==> config.mk <==
export PLATFORM = ihp-sg13g2
export DESIGN_NAME = execute_stage
export DESIGN_NICKNAME = d
export VERILOG_FILES = /design/src/rtl/execute_stage_pkg.sv /design/src/rtl/execute_stage_alu.sv /design/src/rtl/execute_stage.sv
export SDC_FILE = /design/constraint.sdc
export NUM_CORES = 1
export LEC_CHECK = 0
export BUFFER_PORTS_ARGS = -buffer_cell sg13g2_buf_2
export CORE_MARGIN = 25
export CORE_UTILIZATION = 39
export CTS_CLUSTER_DIAMETER = 40
export DETAILED_ROUTE_END_ITERATION = 16
export PLACE_DENSITY_LB_ADDON = 0.2
export SLEW_MARGIN = 20
export SYNTH_ARGS = -nofsm -noshare
export SYNTH_HDL_FRONTEND = slang
export SYNTH_SLANG_ARGS = --single-unit
==> constraint.sdc <==
create_clock -name clk -period 4.7 [get_ports clk]
set_clock_uncertainty 0.2 [all_clocks]
set_input_delay 0.235 -clock clk [delete_from_list [all_inputs] [get_ports clk]]
set_output_delay 0.235 -clock clk [all_outputs]
set_load 0.1 [all_outputs]
==> src/rtl/execute_stage_pkg.sv <==
// Encodings shared by the decoder, hazard unit and execute stage.
// Also holds the forwarding mux helper so every stage decodes the selects the same way.
package execute_stage_pkg;

  typedef enum logic [2:0] {
    ALU_ADD  = 3'b000,
    ALU_SUB  = 3'b001,
    ALU_AND  = 3'b010,
    ALU_OR   = 3'b011,
    ALU_XOR  = 3'b100,
    ALU_SLT  = 3'b101,
    ALU_SLTU = 3'b110,
    ALU_LUI  = 3'b111
  } alu_op_e;

  typedef enum logic [1:0] {
    RES_ALU = 2'b00,
    RES_MEM = 2'b01,
    RES_PC4 = 2'b10
  } result_src_e;

  typedef enum logic [1:0] {
    FWD_RF   = 2'b00,
    FWD_WB   = 2'b01,
    FWD_MEM  = 2'b10,
    FWD_RSVD = 2'b11
  } fwd_sel_e;

  // The reserved select falls back to the register-file value.
  function automatic logic [31:0] fwd_mux(input logic [1:0]  sel,
                                          input logic [31:0] rf,
                                          input logic [31:0] wb,
                                          input logic [31:0] mem);
    logic [31:0] r;
    case (sel)
      FWD_WB:  r = wb;
      FWD_MEM: r = mem;
      default: r = rf;
    endcase
    return r;
  endfunction

endpackage

==> src/rtl/execute_stage_alu.sv <==
// 32-bit combinational ALU; wrap-around arithmetic, no flags.
// Zero latency, no flow control.
module alu
  import execute_stage_pkg::*;
(
  input  logic [31:0] a,
  input  logic [31:0] b,
  input  logic [2:0]  op,
  output logic [31:0] y
);

  always_comb begin
    y = '0;
    case (op)
      ALU_ADD:  y = a + b;
      ALU_SUB:  y = a - b;
      ALU_AND:  y = a & b;
      ALU_OR:   y = a | b;
      ALU_XOR:  y = a ^ b;
      ALU_SLT:  y = {31'b0, $signed(a) < $signed(b)};
      ALU_SLTU: y = {31'b0, a < b};
      default:  y = b;
    endcase
  end

endmodule

==> src/rtl/execute_stage.sv <==
// Execute stage: forwarding muxes, ALU, branch resolution and the E/M pipeline register.
// Redirect outputs are combinational; *M outputs follow one cycle later with no stall.
module execute_stage
  import execute_stage_pkg::*;
(
  input  logic        clk,
  input  logic        rst,
  input  logic        RegWriteE,
  input  logic        MemWriteE,
  input  logic        JumpE,
  input  logic        BeqE,
  input  logic        BneE,
  input  logic        BltE,
  input  logic        BgeE,
  input  logic        ALUSrcE,
  input  logic [1:0]  ResultSrcE,
  input  logic [2:0]  ALUControlE,
  input  logic [31:0] Rd1E,
  input  logic [31:0] Rd2E,
  input  logic [31:0] PCE,
  input  logic [31:0] ExtImmE,
  input  logic [31:0] PCPlus4E,
  input  logic [4:0]  RdE,
  input  logic [1:0]  ForwardAE,
  input  logic [1:0]  ForwardBE,
  input  logic [31:0] ResultW,
  output logic        PCSrcE,
  output logic [31:0] PCTargetE,
  output logic        RegWriteM,
  output logic        MemWriteM,
  output logic [1:0]  ResultSrcM,
  output logic [31:0] ALUResultM,
  output logic [31:0] WriteDataM,
  output logic [31:0] PCPlus4M,
  output logic [4:0]  RdM
);

  logic [31:0] src_a;
  logic [31:0] write_data_e;
  logic [31:0] src_b;
  logic [31:0] alu_result;
  logic        zero;
  logic        lt;

  assign src_a        = fwd_mux(ForwardAE, Rd1E, ResultW, ALUResultM);
  assign write_data_e = fwd_mux(ForwardBE, Rd2E, ResultW, ALUResultM);
  assign src_b        = ALUSrcE ? ExtImmE : write_data_e;

  alu u_alu (
    .a  (src_a),
    .b  (src_b),
    .op (ALUControlE),
    .y  (alu_result)
  );

  // Branch compare always uses the forwarded register pair, never the immediate.
  assign zero = (src_a == write_data_e);
  assign lt   = $signed(src_a) < $signed(write_data_e);

  assign PCSrcE    = JumpE | (BeqE & zero) | (BneE & ~zero) | (BltE & lt) | (BgeE & ~lt);
  assign PCTargetE = PCE + ExtImmE;

  always_ff @(posedge clk) begin
    if (rst) begin
      RegWriteM  <= 1'b0;
      MemWriteM  <= 1'b0;
      ResultSrcM <= 2'b00;
      ALUResultM <= '0;
      WriteDataM <= '0;
      PCPlus4M   <= '0;
      RdM        <= '0;
    end else begin
      RegWriteM  <= RegWriteE;
      MemWriteM  <= MemWriteE;
      ResultSrcM <= ResultSrcE;
      ALUResultM <= alu_result;
      WriteDataM <= write_data_e;
      PCPlus4M   <= PCPlus4E;
      RdM        <= RdE;
    end
  end

endmodule

==> ihp-sg13g2_excerpts/config.mk <==
# From ihp-sg13g2/config.mk (excerpt)
# The design's config.mk overrides what is set with ?=.
export DONT_USE_CELLS += \
sg13g2_lgcp_1 \
sg13g2_sighold \
sg13g2_slgcp_1 \
sg13g2_dfrbp_2
export IO_PLACER_V ?= Metal2
export IO_PLACER_H ?= Metal3
export MIN_ROUTING_LAYER    ?= Metal2
export MAX_ROUTING_LAYER    ?= Metal5
==> ihp-sg13g2_excerpts/tech.lef <==
# From ihp-sg13g2/lef/sg13g2_tech.lef (excerpt)
LAYER Metal1
  TYPE ROUTING ;
  DIRECTION HORIZONTAL ;
  PITCH 0.42 ;
  WIDTH 0.16 ;
END Metal1
LAYER Metal2
  TYPE ROUTING ;
  DIRECTION VERTICAL ;
  PITCH 0.48 ;
  WIDTH 0.20 ;
END Metal2
LAYER Metal3
  TYPE ROUTING ;
  DIRECTION HORIZONTAL ;
  PITCH 0.42 ;
  WIDTH 0.20 ;
END Metal3
LAYER Metal4
  TYPE ROUTING ;
  DIRECTION VERTICAL ;
  PITCH 0.48 ;
  WIDTH 0.20 ;
END Metal4
LAYER Metal5
  TYPE ROUTING ;
  DIRECTION HORIZONTAL ;
  PITCH 0.42 ;
  WIDTH 0.20 ;
END Metal5
# From ihp-sg13g2/lef/sg13g2_stdcell.lef (excerpt)
SITE CoreSite
  CLASS CORE ;
  SIZE 0.48 BY 3.78 ;
END CoreSite
==> ihp-sg13g2_excerpts/setRC.tcl <==
# From ihp-sg13g2/setRC.tcl (excerpt)
# Resistance in kohm and capacitance in pF, per um of wire. Final timing uses extracted values instead.
set_layer_rc -layer Metal2 -resistance 2.53519E-03 -capacitance 1.69121E-04
set_layer_rc -layer Metal3 -resistance 1.54329E-03 -capacitance 1.82832E-04
set_layer_rc -layer Metal4 -resistance 6.31424E-04 -capacitance 1.66454E-04
set_layer_rc -layer Metal5 -resistance 6.84051E-04 -capacitance 8.57431E-05
set_wire_rc -signal -resistance 2.07259E-03 -capacitance 1.73072E-04
set_wire_rc -clock -resistance 2.48603E-03 -capacitance 1.44812E-04
==> ihp-sg13g2_excerpts/cells.lib <==
/* An excerpt, not the whole library; the values are those that the flow read. It holds, for a
   selection of cell families, the type with the most total area after synthesis (run 1). Some cells
   of the worst setup path after synthesis (run 1) are included. Some of that path's arcs have their
   delay table, with only the index points near the path's slews and loads. Other cells, attributes
   and tables are omitted. */
/* ihp-sg13g2/lib/sg13g2_stdcell_typ_1p20V_25C.lib */
library (sg13g2_stdcell_typ_1p20V_25C) {
  delay_model : table_lookup;
  capacitive_load_unit (1,pf);
  leakage_power_unit : "1pW";
  time_unit : "1ns";
  voltage_unit : "1V";
  nom_temperature : 25;
  nom_voltage : 1.2;
  operating_conditions (sg13g2_stdcell_typ_1p20V_25C) {
    process : 1;
    temperature : 25;
    voltage : 1.2;
  }
  lu_table_template (TIMING_DELAY_7x7ds1) {
    variable_1 : input_net_transition;
    variable_2 : total_output_net_capacitance;
  }
  cell (sg13g2_buf_8) {
    area : 23.5872;
    pin (X) {
      direction : "output";
      function : "A";
      timing () {
        related_pin : "A";
        timing_sense : positive_unate;
        timing_type : combinational;
        cell_rise (TIMING_DELAY_7x7ds1) {
          index_1 ("0.0186, 0.0966");
          index_2 ("0.001, 0.1872");
          values ( \
            "0.0558704, 0.128711", \
            "0.0936785, 0.167695" \
          );
        }
      }
    }
    pin (A) {
      direction : "input";
      capacitance : 0.00856578;
      rise_capacitance : 0.00870885;
      fall_capacitance : 0.00842272;
    }
  }
  cell (sg13g2_dfrbpq_1) {
    area : 48.9888;
    cell_leakage_power : 510.516;
    pin (Q) {
      direction : "output";
      function : "IQ";
    }
    pin (CLK) {
      direction : "input";
      capacitance : 0.00276968;
      rise_capacitance : 0.00296935;
      fall_capacitance : 0.00253673;
    }
    pin (D) {
      direction : "input";
      capacitance : 0.00141962;
      rise_capacitance : 0.00140953;
      fall_capacitance : 0.00142972;
    }
    pin (RESET_B) {
      direction : "input";
      capacitance : 0.00508666;
      rise_capacitance : 0.00509659;
      fall_capacitance : 0.00507838;
    }
    ff (IQ,IQN) {
      clear : "RESET_B'";
      clocked_on : "CLK";
      next_state : "D";
    }
  }
  cell (sg13g2_mux2_1) {
    area : 18.144;
    cell_leakage_power : 246.339;
    pin (X) {
      direction : "output";
      function : "(!S*A0)+(S*A1)";
      timing () {
        related_pin : "A0";
        timing_sense : positive_unate;
        timing_type : combinational;
        cell_rise (TIMING_DELAY_7x7ds1) {
          index_1 ("0.0186, 0.0966, 0.174");
          index_2 ("0.001, 0.0234");
          values ( \
            "0.0777625, 0.147273", \
            "0.112718, 0.182556", \
            "0.136505, 0.207222" \
          );
        }
      }
    }
    pin (A0) {
      direction : "input";
      capacitance : 0.00278055;
      rise_capacitance : 0.00282301;
      fall_capacitance : 0.00273808;
    }
    pin (A1) {
      direction : "input";
      capacitance : 0.00288461;
      rise_capacitance : 0.0029269;
      fall_capacitance : 0.00284232;
    }
    pin (S) {
      direction : "input";
      capacitance : 0.00505031;
      rise_capacitance : 0.00509659;
      fall_capacitance : 0.00500403;
    }
  }
  cell (sg13g2_nand2b_1) {
    area : 9.072;
    pin (Y) {
      direction : "output";
      function : "!(!A_N*B)";
      timing () {
        related_pin : "B";
        timing_sense : negative_unate;
        timing_type : combinational;
        cell_fall (TIMING_DELAY_7x7ds1) {
          index_1 ("0.0186, 0.0966, 0.174");
          index_2 ("0.001, 0.0234");
          values ( \
            "0.0378554, 0.132506", \
            "0.0611691, 0.167966", \
            "0.0754259, 0.198831" \
          );
        }
      }
    }
    pin (A_N) {
      direction : "input";
      capacitance : 0.00224218;
      rise_capacitance : 0.0022721;
      fall_capacitance : 0.00221226;
    }
    pin (B) {
      direction : "input";
      capacitance : 0.00302537;
      rise_capacitance : 0.00314371;
      fall_capacitance : 0.00290704;
    }
  }
  cell (sg13g2_o21ai_1) {
    area : 9.072;
    cell_leakage_power : 126.64;
    pin (Y) {
      direction : "output";
      function : "!((A1+A2)*B1)";
    }
    pin (A1) {
      direction : "input";
      capacitance : 0.00337155;
      rise_capacitance : 0.00346418;
      fall_capacitance : 0.00327892;
    }
    pin (A2) {
      direction : "input";
      capacitance : 0.0033406;
      rise_capacitance : 0.00352754;
      fall_capacitance : 0.00315366;
    }
    pin (B1) {
      direction : "input";
      capacitance : 0.00320963;
      rise_capacitance : 0.00329962;
      fall_capacitance : 0.00311964;
    }
  }
  cell (sg13g2_or3_1) {
    area : 12.7008;
    pin (X) {
      direction : "output";
      function : "(A+B+C)";
      timing () {
        related_pin : "B";
        timing_sense : positive_unate;
        timing_type : combinational;
        cell_fall (TIMING_DELAY_7x7ds1) {
          index_1 ("0.0186, 0.0966, 0.174");
          index_2 ("0.0648, 0.108");
          values ( \
            "0.300179, 0.396809", \
            "0.328907, 0.425563", \
            "0.351961, 0.448708" \
          );
        }
      }
    }
    pin (A) {
      direction : "input";
      capacitance : 0.00259423;
      rise_capacitance : 0.00260481;
      fall_capacitance : 0.00258366;
    }
    pin (B) {
      direction : "input";
      capacitance : 0.00252763;
      rise_capacitance : 0.00256438;
      fall_capacitance : 0.00249088;
    }
    pin (C) {
      direction : "input";
      capacitance : 0.00240308;
      rise_capacitance : 0.00249939;
      fall_capacitance : 0.00230678;
    }
  }
}
# --- After elaboration in Yosys (flattened, before gate mapping) ---
# Cells that the tools add are included.
op_classes:
  add_sub_neg: 3
  multipliers: 0
  n_div: 0
  order_cmp: 3
  n_eq_ne: 11
  shifts: 0
  mux: 4
  bitwise_logic: 13
  n_reduce_logical: 1
ops:
  columns: ["cell", "n"]
  rows:
  - ["one-hot mux 32 bit (7 select lines)", 1]
  - ["one-hot mux 32 bit (2 select lines)", 2]
  - ["< comparator 32 bit", 3]
  - ["adder 32 bit", 2]
  - ["bitwise AND 32 bit", 1]
  - ["equality test 32 bit", 1]
  - ["two-way mux 32 bit", 1]
  - ["OR 32 bit", 1]
  - ["subtractor 32 bit", 1]
  - ["XOR 32 bit", 1]
  - ["equality test 3 bit, second input constant", 3]
  - ["equality test 3 x 2 -> 1 bit, second input constant", 2]
  - ["bitwise AND 1 bit", 4]
  - ["equality test 2 x 1 -> 1 bit, second input constant", 2]
  - ["equality test 2 bit, second input constant", 2]
  - ["OR 1 bit", 4]
  - ["equality test 3 x 1 -> 1 bit, second input constant", 1]
  - ["zero test 3 bit", 1]
  - ["NOT 1 bit", 2]
word_totals:
  regBits: 105
  latchBits: 0
  ramBits: 0
  rom_bits: 0
  input_bits: 216
  out_inout_bits: 138
  wordCells: 42
  n_memories: 0

# --- Longest topological paths before layout ---
# Gate-level depths: netlist (run 1).
depth:
  depth_word: 8
  ltp_mapped: 26
  ltp_nobuf: 18

# --- Cells and area by module ---
# Synthesis (run 1) repeated with hierarchy kept, for this count alone.
hier_totals:
  cells_unflattened: 1952
  hier_area_um2: 24441.3
modules_own_cells:
  columns: ["module", "n_inst", "cells_each", "area_each_um2", "seq_area_each_um2"]
  rows:
  - ["execute_stage", 1, 1008, 15547.2, 5143.8]
  - ["alu", 1, 944, 8894.2, 0.0]

# --- Least setup slack after synthesis (run 1) ---
# No wires, ideal clock.
synth_timing:
  path_kind: "input-to-output"
  startpoint: "in ForwardAE[1]"
  endpoint: "out PCSrcE"
  arrival_ps: 2974
  required_ps: 4265
  path_slack_ps: 1291
  cell_stages: 25
  n_path_buf: 7
  path_cell_list: "buf_8 buf_4 buf_4 buf_4 buf_4 buf_2 mux2_1 mux2_1 buf_1 nand2b_1 o21ai_1 a21oi_1 o21ai_1 a21oi_1 o21ai_1 nor2b_1 o21ai_1 a21oi_1 a21o_1 o21ai_1 o21ai_1 nor2_1 o21ai_1 mux2_1 or3_1"
synth_between:
  elab_chain_cells: 8
  word_cells_on_any_way: 15
  classes_between: "1 x order compare; 3 x eq/ne; 1 x mux; 10 x bitwise"
synth_lines:
  columns: ["item", "line", "source"]
  rows:
  - ["start, declared", "execute_stage.sv:24", "input logic [1:0] ForwardAE,"]
  - ["equality test 2 bit or equality test 2 x 1 -> 1 bit (tied branches)", "execute_stage_pkg.sv:35", "case (sel)"]
  - ["one-hot mux 32 bit (2 select lines) (*)", "execute_stage_pkg.sv:35", null]
  - ["parallel branches: the longest is 5 deep, another holds < comparator 32 bit", null, null]
  - ["OR 1 bit (*)", "execute_stage.sv:60", "assign PCSrcE = JumpE | (BeqE & zero) | (BneE & ~zero) | (BltE & lt) | (BgeE & ~lt);"]
  - ["end, declared", "execute_stage.sv:27", "output logic PCSrcE,"]
# Mark *: on every way between the ends.

# --- Final worst setup path (run 1) ---
layout_timing:
  startpoint: "in ForwardBE[1]"
  endpoint: "out PCSrcE"
layout_between:
  elab_chain_cells: 8
  word_cells_on_any_way: 15
  classes_between: "1 x order compare; 3 x eq/ne; 1 x mux; 10 x bitwise"
layout_lines:
  columns: ["item", "line", "source"]
  rows:
  - ["start, declared", "execute_stage.sv:25", "input logic [1:0] ForwardBE,"]
  - ["equality test 2 bit or equality test 2 x 1 -> 1 bit (tied branches)", "execute_stage_pkg.sv:35", null]
  - ["one-hot mux 32 bit (2 select lines) (*)", "execute_stage_pkg.sv:35", null]
  - ["parallel branches: the longest is 5 deep, another holds < comparator 32 bit", null, null]
  - ["OR 1 bit (*)", "execute_stage.sv:60", null]
# Marked as above.

# --- Use of the excerpt's cells after synthesis (run 1) ---
synth_cells_by_type:
  columns: ["lib_cell", "n", "total_area_um2"]
  rows:
  - ["dfrbpq_1", 105, 5143.8]
  - ["mux2_1", 141, 2558.3]
  - ["o21ai_1", 207, 1877.9]
  - ["nand2b_1", 87, 789.3]
  - ["or3_1", 10, 127.0]
  - ["buf_8", 5, 117.9]
  - ["types not in the excerpt (29)", 1442, 13455.5]
  - ["all cells", 1997, 24069.7]

# --- Worst setup path after synthesis (run 1), arc by arc ---
# No wires, ideal clock.
synth_path_start:
  path_kind: "input-to-output"
  input_arrival_ns: 0.2350
synth_arcs:
  columns: ["lib_cell", "arc", "edges", "in_slew_ns", "fanout", "load_cap_pF", "cell_delay_ns", "out_arrival_ns"]
  rows:
  - ["buf_8", "A to X", "rise to rise", 0.0000, 7, 0.0332, 0.0594, 0.2944]
  - ["buf_4", "A to X", "rise to rise", 0.0291, 10, 0.0404, 0.1087, 0.4031]
  - ["buf_4", "A to X", "rise to rise", 0.0568, 10, 0.0354, 0.1196, 0.5227]
  - ["buf_4", "A to X", "rise to rise", 0.0529, 10, 0.0397, 0.1211, 0.6438]
  - ["buf_4", "A to X", "rise to rise", 0.0569, 10, 0.0356, 0.1198, 0.7636]
  - ["buf_2", "A to X", "rise to rise", 0.0531, 10, 0.0371, 0.1284, 0.8919]
  - ["mux2_1", "S to X", "rise to rise", 0.0858, 1, 0.0028, 0.1146, 1.0065]
  - ["mux2_1", "A0 to X", "rise to rise", 0.0500, 1, 0.0023, 0.0958, 1.1023]
  - ["buf_1", "A to X", "rise to rise", 0.0297, 6, 0.0236, 0.1208, 1.2231]
  - ["nand2b_1", "B to Y", "rise to fall", 0.1046, 2, 0.0061, 0.0874, 1.3105]
  - ["o21ai_1", "A1 to Y", "fall to rise", 0.0577, 1, 0.0030, 0.0952, 1.4058]
  - ["a21oi_1", "A1 to Y", "rise to fall", 0.0760, 2, 0.0063, 0.0857, 1.4914]
  - ["o21ai_1", "A1 to Y", "fall to rise", 0.0654, 1, 0.0030, 0.0980, 1.5895]
  - ["a21oi_1", "A1 to Y", "rise to fall", 0.0699, 1, 0.0032, 0.0686, 1.6580]
  - ["o21ai_1", "A2 to Y", "fall to rise", 0.0480, 2, 0.0046, 0.0951, 1.7531]
  - ["nor2b_1", "B_N to Y", "rise to rise", 0.0853, 1, 0.0035, 0.1150, 1.8682]
  - ["o21ai_1", "A1 to Y", "rise to fall", 0.0697, 1, 0.0030, 0.0729, 1.9411]
  - ["a21oi_1", "A2 to Y", "fall to rise", 0.0510, 2, 0.0064, 0.0987, 2.0398]
  - ["a21o_1", "A2 to X", "rise to rise", 0.0824, 1, 0.0033, 0.1191, 2.1590]
  - ["o21ai_1", "B1 to Y", "rise to fall", 0.0304, 1, 0.0031, 0.0429, 2.2019]
  - ["o21ai_1", "B1 to Y", "fall to rise", 0.0430, 2, 0.0061, 0.0527, 2.2546]
  - ["nor2_1", "B to Y", "rise to fall", 0.1038, 1, 0.0033, 0.0523, 2.3068]
  - ["o21ai_1", "A1 to Y", "fall to rise", 0.0483, 1, 0.0051, 0.1066, 2.4135]
  - ["mux2_1", "S to X", "rise to fall", 0.0960, 1, 0.0025, 0.1761, 2.5896]
  - ["or3_1", "B to X", "fall to fall", 0.0334, 1, 0.1000, 0.3844, 2.9740]
synth_capture:
  arrival_ns: 2.9740
  required_ns: 4.2650
  path_slack_ns: 1.2910

==> qor.yml, run 1 <==
status: "finished with violations"
violations: "max-fanout violations"
area_growth_pct: 18.01
clock-root-buffer: "buf_8"
cts.sinks: 105
hold_viol: 0
start_kind: "input pin"
cts_max_level: 4
die_w_um: 298.4
critPathKind: "input pin to output pin"
crit_path_start: "ForwardBE[1]"
synthFlopType: "dfrbpq_1"
rows: 65
worstSkewPairLatency_ns: 0.33
synth_cells: 1997
ant_nets: 0
cts_buffers: 17
post-place-ws_ns: 0.3703
max_slew_margin: 0.8199
clk_pin_slew_ns: 0.03
drc: 0
drt_pass1_iterations: 4
crit_arrival_ns: 3.84
hpwl_um: 58970
maxCapViolCount: 0
path_buf_inv: 11
path_delay_family: "buffers and inverters"
ys_top_cells_by_count: "o21ai_1 (207), nor2_1 (188), buf_1 (184)"
wire_per_inst_um: 29.10
hold_path.class: "input pin to flip-flop"
fin_ws_ns: 0.4295
drtIter0Drc: 976
grt_pass1_vias: 14630
start_util: 0.3956
min_from: "ResultW[27]"
nWellTaps: 0
ys_types: 35
grt_max_degree: 17
ios: 354
synth_most_common_cell: "o21ai_1"
diodes: 0
metal2_length_um: 33440
clockBufferDepth: 2
vias: 14770
drt_wl_total_um: 70290
drive_gt1_frac: 0.1636
synth_seq_area_share: 0.2137
setup_viol: 0
rsz0062_at_grt: "false"
final_core_util: 0.4668
grt_antenna_before_repair: 0
post-route-min-period_ns: 4.270
die-height_um: 298.4
crit_path_top_delay_cell: "nand4_1"
synth_warnings: 1
drv_fanout: 1
fmax_mhz: 234.2
synth.avg_cell_area_um2: 12.05
cp_common_cell: "buf_1"
finish.net_count: 2626
path_max_fanout: 8
synth.largest_area_cell: "dfrbpq_1"
grt_pass1_wl_um: 103900
critPathMaxStageDelay_ns: 0.27
core_area_um2: 60860
gp_congestion: 0.5921
die_area_um2: 89070
grt_overflow_total: 0
tns_ns: 0
synthTopCellsByArea: "dfrbpq_1 (21%), mux2_1 (11%), o21ai_1 (7.8%)"
synth_top_area_share: 0.2137
p_leak_nw: 2166
io_buffers: 353
ir_drop_mv: 2.879
critPathRequiredTime_ns: 4.26
grt_util_all_layers: 0.1002
fin_crit_sh: 0.9086
viasPerCell: 6.118
p_total_mw: 3.888
tightest_slew_ns: 0.4515
ys_ff_latch: 105
endpoint_kind: "output pin"
cp_cell_sequence: "buf_2 > buf_8 > buf_8 > buf_1 > buf_1 > buf_1 > buf_1 > buf_1 > buf_1 > buf_1 > mux2_1 > nor2_1 > a21oi_1 > xor2_1 > nor4_1 > nand4_1 > nor3_1 > mux2_1 > or3_1 > buf_2"
regToRegStartpoint: "ALUResultM[0]"
slew_violations: 0
cts-resized-gates: 0
route.metal3.wl_um: 34230
netlist_area_um2: 24070
cts_tree: "built"
pwr_density_cell_nw_per_um2: 136.9
wl_metal4_um: 2606
[registers in the layout, indices dropped and copies added, names as in the netlist]
register    cells
ALUResultM     32
MemWriteM       1
PCPlus4M       32
RdM             5
RegWriteM       1
ResultSrcM      2
WriteDataM     32
[worst register-to-register path: cells and delay by family (launching register included)]
kind | cells | stage delay (ns)
AOI/OAI and AO/OA | 9 | 1.75
muxes | 2 | 0.34
and+or+nand+nor | 7 | 0.97
DFF | 1 | 0.24
[layout by cell type, fill, tap and decap left out, types with 51 or more instances in the layout]
master and n:
and2_1 56, inv_1 73, a21oi_1 154, buf_1 136, nand2b_1 87, a22oi_1 51
mux2_1 141, buf_2 361, nand3_1 54, nand2_1 158, nor2_1 188, xnor2_1 72
a21o_1 65, tiehi 105, nor3_1 52, dfrbpq_1 105, o21ai_1 207, nor2b_1 97
[power breakdown]
part	total (mW)	internal, mW	switching [mW]
sequential	1.32	1.29	0.0243
clock	0.810	0.516	0.292
combinational	1.76	0.579	1.18
total	3.89	2.39	1.50
[metrics by stage]
| step | cells | instance area, µm² | hold slack [ns] |
|---|---|---|---|
| detailed placement | 2349 | 26930 | 0.1894 |
| finish | 2415 | 28410 | 0.1010 |
| global route | 2415 | 28410 | 0.02894 |
| CTS | 2415 | 28410 | 0.07538 |
| floorplan | 2101 | 24830 | 0.1251 |
| global placement | 2349 | 26930 | 0.1878 |
[metal layers]
layer,global-route usage,share of wire
Metal2,0.2302,0.48
Metal3,0.1741,0.49
Metal4,0.001681,0.037
Metal5,0,0.00017
[timing repair]
item                                   in CTS  in global routing
hold buffers                               42                  0
setup buffers                               0                  0
endpoints found under the hold margin      45                  0
[layout make-up]
type	count	area, µm²
timing repair buffer	542	5019
inverter	66	359.3
fill	3824	32450
sequential	105	5144
tie	105	762.0
clock inverter	7	38.10
clock buffer	17	749.3
multi-input combinational	1573	16340
[final timing paths]
kind,end,slack (ns),cells past startpoint
worst min-delay path,WriteDataM[27],0.10,4
worst max-delay path,PCSrcE,0.43,20
worst max register to register,ALUResultM[30],1.07,18
worst min register to register,WriteDataM[1],0.34,3
[cells by family after synthesis]
logic type                share of synthesized area
other                                     0.0003015
buffers and inverters                        0.1074
xor gates and xnor gates                    0.06272
muxes                                        0.1063
DFF                                          0.2137
and+or+nand+nor                              0.2867
AOI/OAI and AO/OA                            0.2229
(Power assumes the default switching activity.)
==> run 2, diff against run 1 <==
--- a/config.mk
+++ b/config.mk
@@ -5,6 +5,7 @@
 export SDC_FILE = /design/constraint.sdc
 export NUM_CORES = 1
 export LEC_CHECK = 0
+export ABC_AREA = 1
 export BUFFER_PORTS_ARGS = -buffer_cell sg13g2_buf_2
 export CORE_MARGIN = 25
 export CORE_UTILIZATION = 39
@@ -14,4 +15,5 @@
 export SLEW_MARGIN = 20
 export SYNTH_ARGS = -nofsm -noshare
 export SYNTH_HDL_FRONTEND = slang
+export SYNTH_HIERARCHICAL = 1
 export SYNTH_SLANG_ARGS = --single-unit
==> constraint.sdc (replaced) <==
create_clock -name clk -period 4.7 [get_ports clk]
set_clock_uncertainty 0.2 [all_clocks]
set_input_delay 0.235 -clock clk [delete_from_list [all_inputs] [get_ports clk]]
set_output_delay 0.235 -clock clk [all_outputs]
set_load 0.05 [all_outputs]
==> run 2 against run 1 <==
Compared with the run above: the flow still finishes with violations (max-fanout violations); synthesized cell count down 18%; routed wire length is 9.5% lower; count of clock-buffer cells in the layout stayed put; critical path type is now input pin to flip-flop; synthesized area fell by 23%; global-route usage increased by 1.2 points; largest power group is now sequential cells; setup slack improved by 0.21 ns; sequential cell count unchanged; die area decreased by 19%.
==> qor.yml, run 2 <==
cp_common_cell: "nand2_2"
violations: "max-fanout violations"
synth.avg_cell_area_um2: 11.37
fin_crit_sh: 0.8635
maxCapViolCount: 0
grt_pass1_vias: 12270
endpoint_kind: "flip-flop"
post-route-min-period_ns: 4.059
wire_per_inst_um: 29.13
synth_warnings: 4
cts_max_level: 4
tightest_slew_ns: 0.5054
critPathKind: "input pin to flip-flop"
post-place-ws_ns: 0.4021
fin_ws_ns: 0.6415
status: "finished with violations"
netlist_area_um2: 18620
rows: 57
cts.sinks: 105
grt_pass1_wl_um: 91120
synth_most_common_cell: "nand2_1"
drt_pass1_iterations: 6
synthFlopType: "dfrbpq_1"
ir_drop_mv: 4.076
gp_congestion: 0.6244
fmax_mhz: 246.4
start_util: 0.3966
ys_top_cells_by_count: "nand2_1 (224), nor2_1 (206), inv_1 (199)"
io_buffers: 353
layout_commonest_cell: "buf_2"
pwr_density_cell_nw_per_um2: 135.7
grt_antenna_before_repair: 0
grt_overflow_total: 0
finish.net_count: 2395
post-cts-setup-buffers: 0
path_max_fanout: 8
rsz0062_at_grt: "false"
crit_arrival_ns: 4.05
area_growth_pct: 29.56
drtIter0Drc: 1079
drv_fanout: 1
metal2_length_um: 30900
diodes: 0
ys_ff_latch: 105
slew_violations: 0
tns_ns: 0
synth.largest_area_cell: "dfrbpq_1"
hold_path.class: "input pin to flip-flop"
critPathRequiredTime_ns: 4.69
drive_gt1_frac: 0.2450
cts_tree: "built"
die_w_um: 268.5
fillers: 2895
die_area_um2: 72090
ant_nets: 0
reg_top3: "ALUResultM x32, PCPlus4M x32, WriteDataM x32"
worstSkewPairLatency_ns: 0.32
synth_seq_area_share: 0.2763
grt_util_all_layers: 0.1123
final_cell_mix: "buf_2 (354), nand2_1 (224), inv_1 (206), nor2_1 (206), nor2b_1 (164)"
hold_viol: 0
viasPerCell: 5.777
max_slew_margin: 0.7984
ff2ff_setup_slack_ns: 0.85
cts-resized-gates: 0
critPathMaxStageDelay_ns: 0.33
route.metal3.wl_um: 28370
clock-root-buffer: "buf_8"
clk_pin_slew_ns: 0.03
nWellTaps: 0
ios: 354
clockBufferDepth: 2
ys_types: 33
synth_top_area_share: 0.2763
synthTopCellsByArea: "dfrbpq_1 (28%), nand2_1 (8.7%), nor2_1 (8.0%)"
synth_cells: 1638
hpwl_um: 54600
p_leak_nw: 1547
die-height_um: 268.5
start_kind: "input pin"
wl_metal4_um: 4213
cts_buffers: 17
setup_viol: 0
crit_path_top_delay_cell: "o21ai_1"
vias: 12620
grt_max_degree: 17
core_area_um2: 46950
drt_wl_total_um: 63620
drc: 0
==> run 2: cells by family (layout without fill, tap and decap cells) <==
family                 Yosys count  count (layout)  synth area share
AND/OR/NAND/NOR                902             902            0.4164
AO/OA/AOI/OAI                  317             317            0.1796
buffers and inverters          267             709           0.09141
flip-flops                     105             105            0.2763
XOR/XNOR                        46              46           0.03586
other                            1             105         0.0003898
==> run 2: routing by layer <==
layer,vias up,global-route usage,share of wire
Metal2,5679,0.2680,0.49
Metal5,-,0,0.0023
Metal1,6390,-,-
Metal3,529,0.1796,0.45
Metal4,20,0.01169,0.066
==> run 2: report_power, final <==
group	internal (mW)	switching [mW]
sequential	1.29	0.0284
combinational	0.390	0.753
clock	0.515	0.299
==> run 2: per-stage QoR <==
step / instances / total power, mW / area (µm²) / hold slack [ns] / util
CTS: 2182 / 3.280 / 24090 / 0.005464 / 0.5131
finish: 2184 / 3.274 / 24120 / 0.05183 / 0.5138
global placement: 2116 / 2.420 / 22620 / 0.1881 / 0.4817
floorplan: 1742 / 2.090 / 19370 / 0.1251 / -
global route: 2184 / 3.433 / 24120 / 0.01611 / 0.5138
detailed placement: 2116 / 2.433 / 22620 / 0.1897 / 0.4817
==> run 2: path summary, 6_finish.rpt <==
| path | start | to | cells past startpoint |
|---|---|---|---|
| min reg2reg | ALUResultM[7] | WriteDataM[7] | 2 |
| max | ForwardBE[1] | ALUResultM[31] | 44 |
| min | Rd2E[29] | WriteDataM[29] | 4 |
| max reg2reg | ALUResultM[1] | ALUResultM[31] | 49 |
==> run 2: area by class of cell <==
cell class	instances	area, µm²	share of cell area
clock buffers	17	749.3	0.03106
clock inverters	7	38.10	0.001580
inverters	206	1145	0.04746
multi-input cells	1265	11770	0.4878
flip-flops and latches	105	5144	0.2132
tie cells	105	762.0	0.03159
repair buffers	479	4518	0.1873
==> run 2: what timing repair did <==
item,in CTS,in global routing
hold buffers,42,2
setup endpoints to repair,0,0
hold endpoints to repair,44,2
==> run 2: critical path, delay by kind of cell <==
| kind | cells | cell delay, ns |
|---|---|---|
| xor+xnor | 1 | 0.29 |
| compound gates | 2 | 0.53 |
| buf+inv | 8 | 1.12 |
| simple gates | 33 | 1.88 |
==> run 3, diff against run 2 <==
--- a/config.mk
+++ b/config.mk
@@ -6,11 +6,11 @@
 export NUM_CORES = 1
 export LEC_CHECK = 0
 export ABC_AREA = 1
-export BUFFER_PORTS_ARGS = -buffer_cell sg13g2_buf_2
 export CORE_MARGIN = 25
-export CORE_UTILIZATION = 39
+export CORE_UTILIZATION = 40
 export CTS_CLUSTER_DIAMETER = 40
 export DETAILED_ROUTE_END_ITERATION = 16
+export DONT_BUFFER_PORTS = 1
 export PLACE_DENSITY_LB_ADDON = 0.2
 export SLEW_MARGIN = 20
 export SYNTH_ARGS = -nofsm -noshare
==> run 3 against run 2 <==
Compared with the run above: the flow still finishes with violations (max-fanout violations); sequential share of layout area grew 2.1 points; via count shrank 5.4%; final cell count shrank 14%; total power shrank 3.3%; count of clock-buffer cells in the layout is the same; cell area shrank 9.0%; largest cell class unchanged; highest routed layer unchanged.
==> qor.yml, run 3 (synthesized netlist as in run 2, its figures left out) <==
reg2reg_to: "ALUResultM[30]"
hold_path.class: "input pin to flip-flop"
cts.sinks: 105
p_sw_mw: 1.045
power_frac_seq: 0.455
die-height_um: 265.8
crit_path_top_delay_cell: "a221oi_1"
cts_tree: "built"
hold_viol: 0
tightest_slew_ns: 0.5496
drv_fanout: 1
grt_overflow_total: 0
internal-power_mw: 2.120
cts-resized-gates: 0
fmax_mhz: 248.6
grt_util_all_layers: 0.1135
viasPerCell: 6.338
reg_top3: "ALUResultM x32, PCPlus4M x32, WriteDataM x32"
drt_wl_total_um: 64070
clk_pin_slew_ns: 0.03
fin_ws_ns: 0.6781
path_max_fanout: 4
rsz0062_at_grt: "false"
p_clk_frac: 0.258
grt_pass1_wl_um: 87560
path_delay_family: "simple AND/OR/NAND/NOR gates"
drt_pass1_iterations: 5
power_switching_share: 0.3299
drc: 0
drive_gt1_frac: 0.09612
final_core_util: 0.4820
die_w_um: 265.8
crit_arrival_ns: 4.01
nWellTaps: 0
stdcell_count: 1883
critPathRequiredTime_ns: 4.69
p_comb_frac: 0.287
p_leak_nw: 1577
rows: 56
min_from: "ALUControlE[2]"
area_growth_pct: 17.83
dpl.cell_count: 1733
post-route-min-period_ns: 4.022
diodes: 0
clockBufferDepth: 2
crit_path_start: "ALUResultM[1]"
status: "finished with violations"
final_cell_mix: "nand2_1 (224), inv_1 (206), nor2_1 (206), nor2b_1 (164), nand2_2 (127)"
path_buf_inv: 0
ff2ff_setup_slack_ns: 0.68
setup_viol: 0
hold-path-cell-count: 4
clock-root-buffer: "buf_8"
core_area_um2: 45520
ir_drop_mv: 13.17
pwr_density_cell_nw_per_um2: 144.3
layout_commonest_cell: "nand2_1"
maxCapViolCount: 0
drtIter0Drc: 1154
start_kind: "flip-flop"
regToRegStartpoint: "ALUResultM[1]"
finish.net_count: 2094
gp_congestion: 0.5980
grt_pass1_vias: 11000
seqCellArea_um2: 5144
violations: "max-fanout violations"
worstSkewPairLatency_ns: 0.31
start_util: 0.4090
endpoint_kind: "flip-flop"
grt_max_degree: 65
tns_ns: 0
vias: 11940
fillers: 2819
die_area_um2: 70620
wire_per_inst_um: 34.03
critPathMaxStageDelay_ns: 0.34
cts_max_level: 4
io_buffers: 0
post-place-ws_ns: 0.4697
grt_antenna_before_repair: 0
ant_nets: 0
slew_violations: 0
min_to: "ALUResultM[26]"
critPathKind: "flip-flop to flip-flop"
ff2ff_path_depth: 35
multi_input_area_um2: 11770
hpwl_um: 51540
max_slew_margin: 0.7808
cts_buffers: 17
ios: 354
fin_crit_sh: 0.8557
run 3: tightest hold or removal path, cell delays in order:
cell and delay, ns:
nand2_1 0.04, nand3_1 0.05, nand3_1 0.09, nor2b_1 0.08
run 3: per-layer routing:
metal,vias to the layer above,wire length [µm],part of all wire,track usage
Metal1,5772,-,-,-
Metal2,5538,29850,0.47,0.2692
Metal3,609,28570,0.45,0.1801
Metal4,16,5547,0.087,0.01540
Metal5,-,103,0.0016,0
run 3: through the flow:
stage / area, µm² / hold slack, ns / power, mW
floorplan: 19370 / 0.1251 / 2.090
global placement: 19190 / 0.1259 / 2.268
detailed placement: 19190 / 0.1265 / 2.273
CTS: 21760 / 0.001834 / 3.162
global route: 21940 / 0.007323 / 3.305
finish: 21940 / 0.02333 / 3.166
run 3: how the worst max path moves through the flow:
| stage | slack [ns] | end | cells past startpoint |
|---|---|---|---|
| 6_report | 0.68 | ALUResultM[30] | 35 |
| 5_1_grt | 0.27 | ALUResultM[30] | 35 |
| 4_1_cts | 0.72 | ALUResultM[30] | 36 |
| 3_5_place_dp | 0.47 | ALUResultM[31] | 44 |
| 3_3_place_gp | 0.53 | ALUResultM[0] | 44 |
| 2_1_floorplan | 1.18 | ALUResultM[0] | 55 |
run 3: final cells by class:
class / instances / area share
clock buffer: 17 / 0.03415
clock inverter: 7 / 0.001737
inverter: 206 / 0.05218
multi-input combinational: 1265 / 0.5363
sequential: 105 / 0.2345
tie: 105 / 0.03473
timing repair buffer: 178 / 0.1064
run 3: power groups by stage:
stage | logic [mW] | clock network (mW) | registers (mW)
floorplan | 0.669 | 0 | 1.42
global placement | 0.812 | 0 | 1.46
detailed placement | 0.817 | 0 | 1.46
CTS | 0.886 | 0.832 | 1.44
global route | 0.992 | 0.865 | 1.45
finish | 0.908 | 0.817 | 1.44
run 3: what timing repair did:
item                                   CTS  global route
hold buffers                           109             6
endpoints found under the hold margin  105             4
setup buffers                            0             0
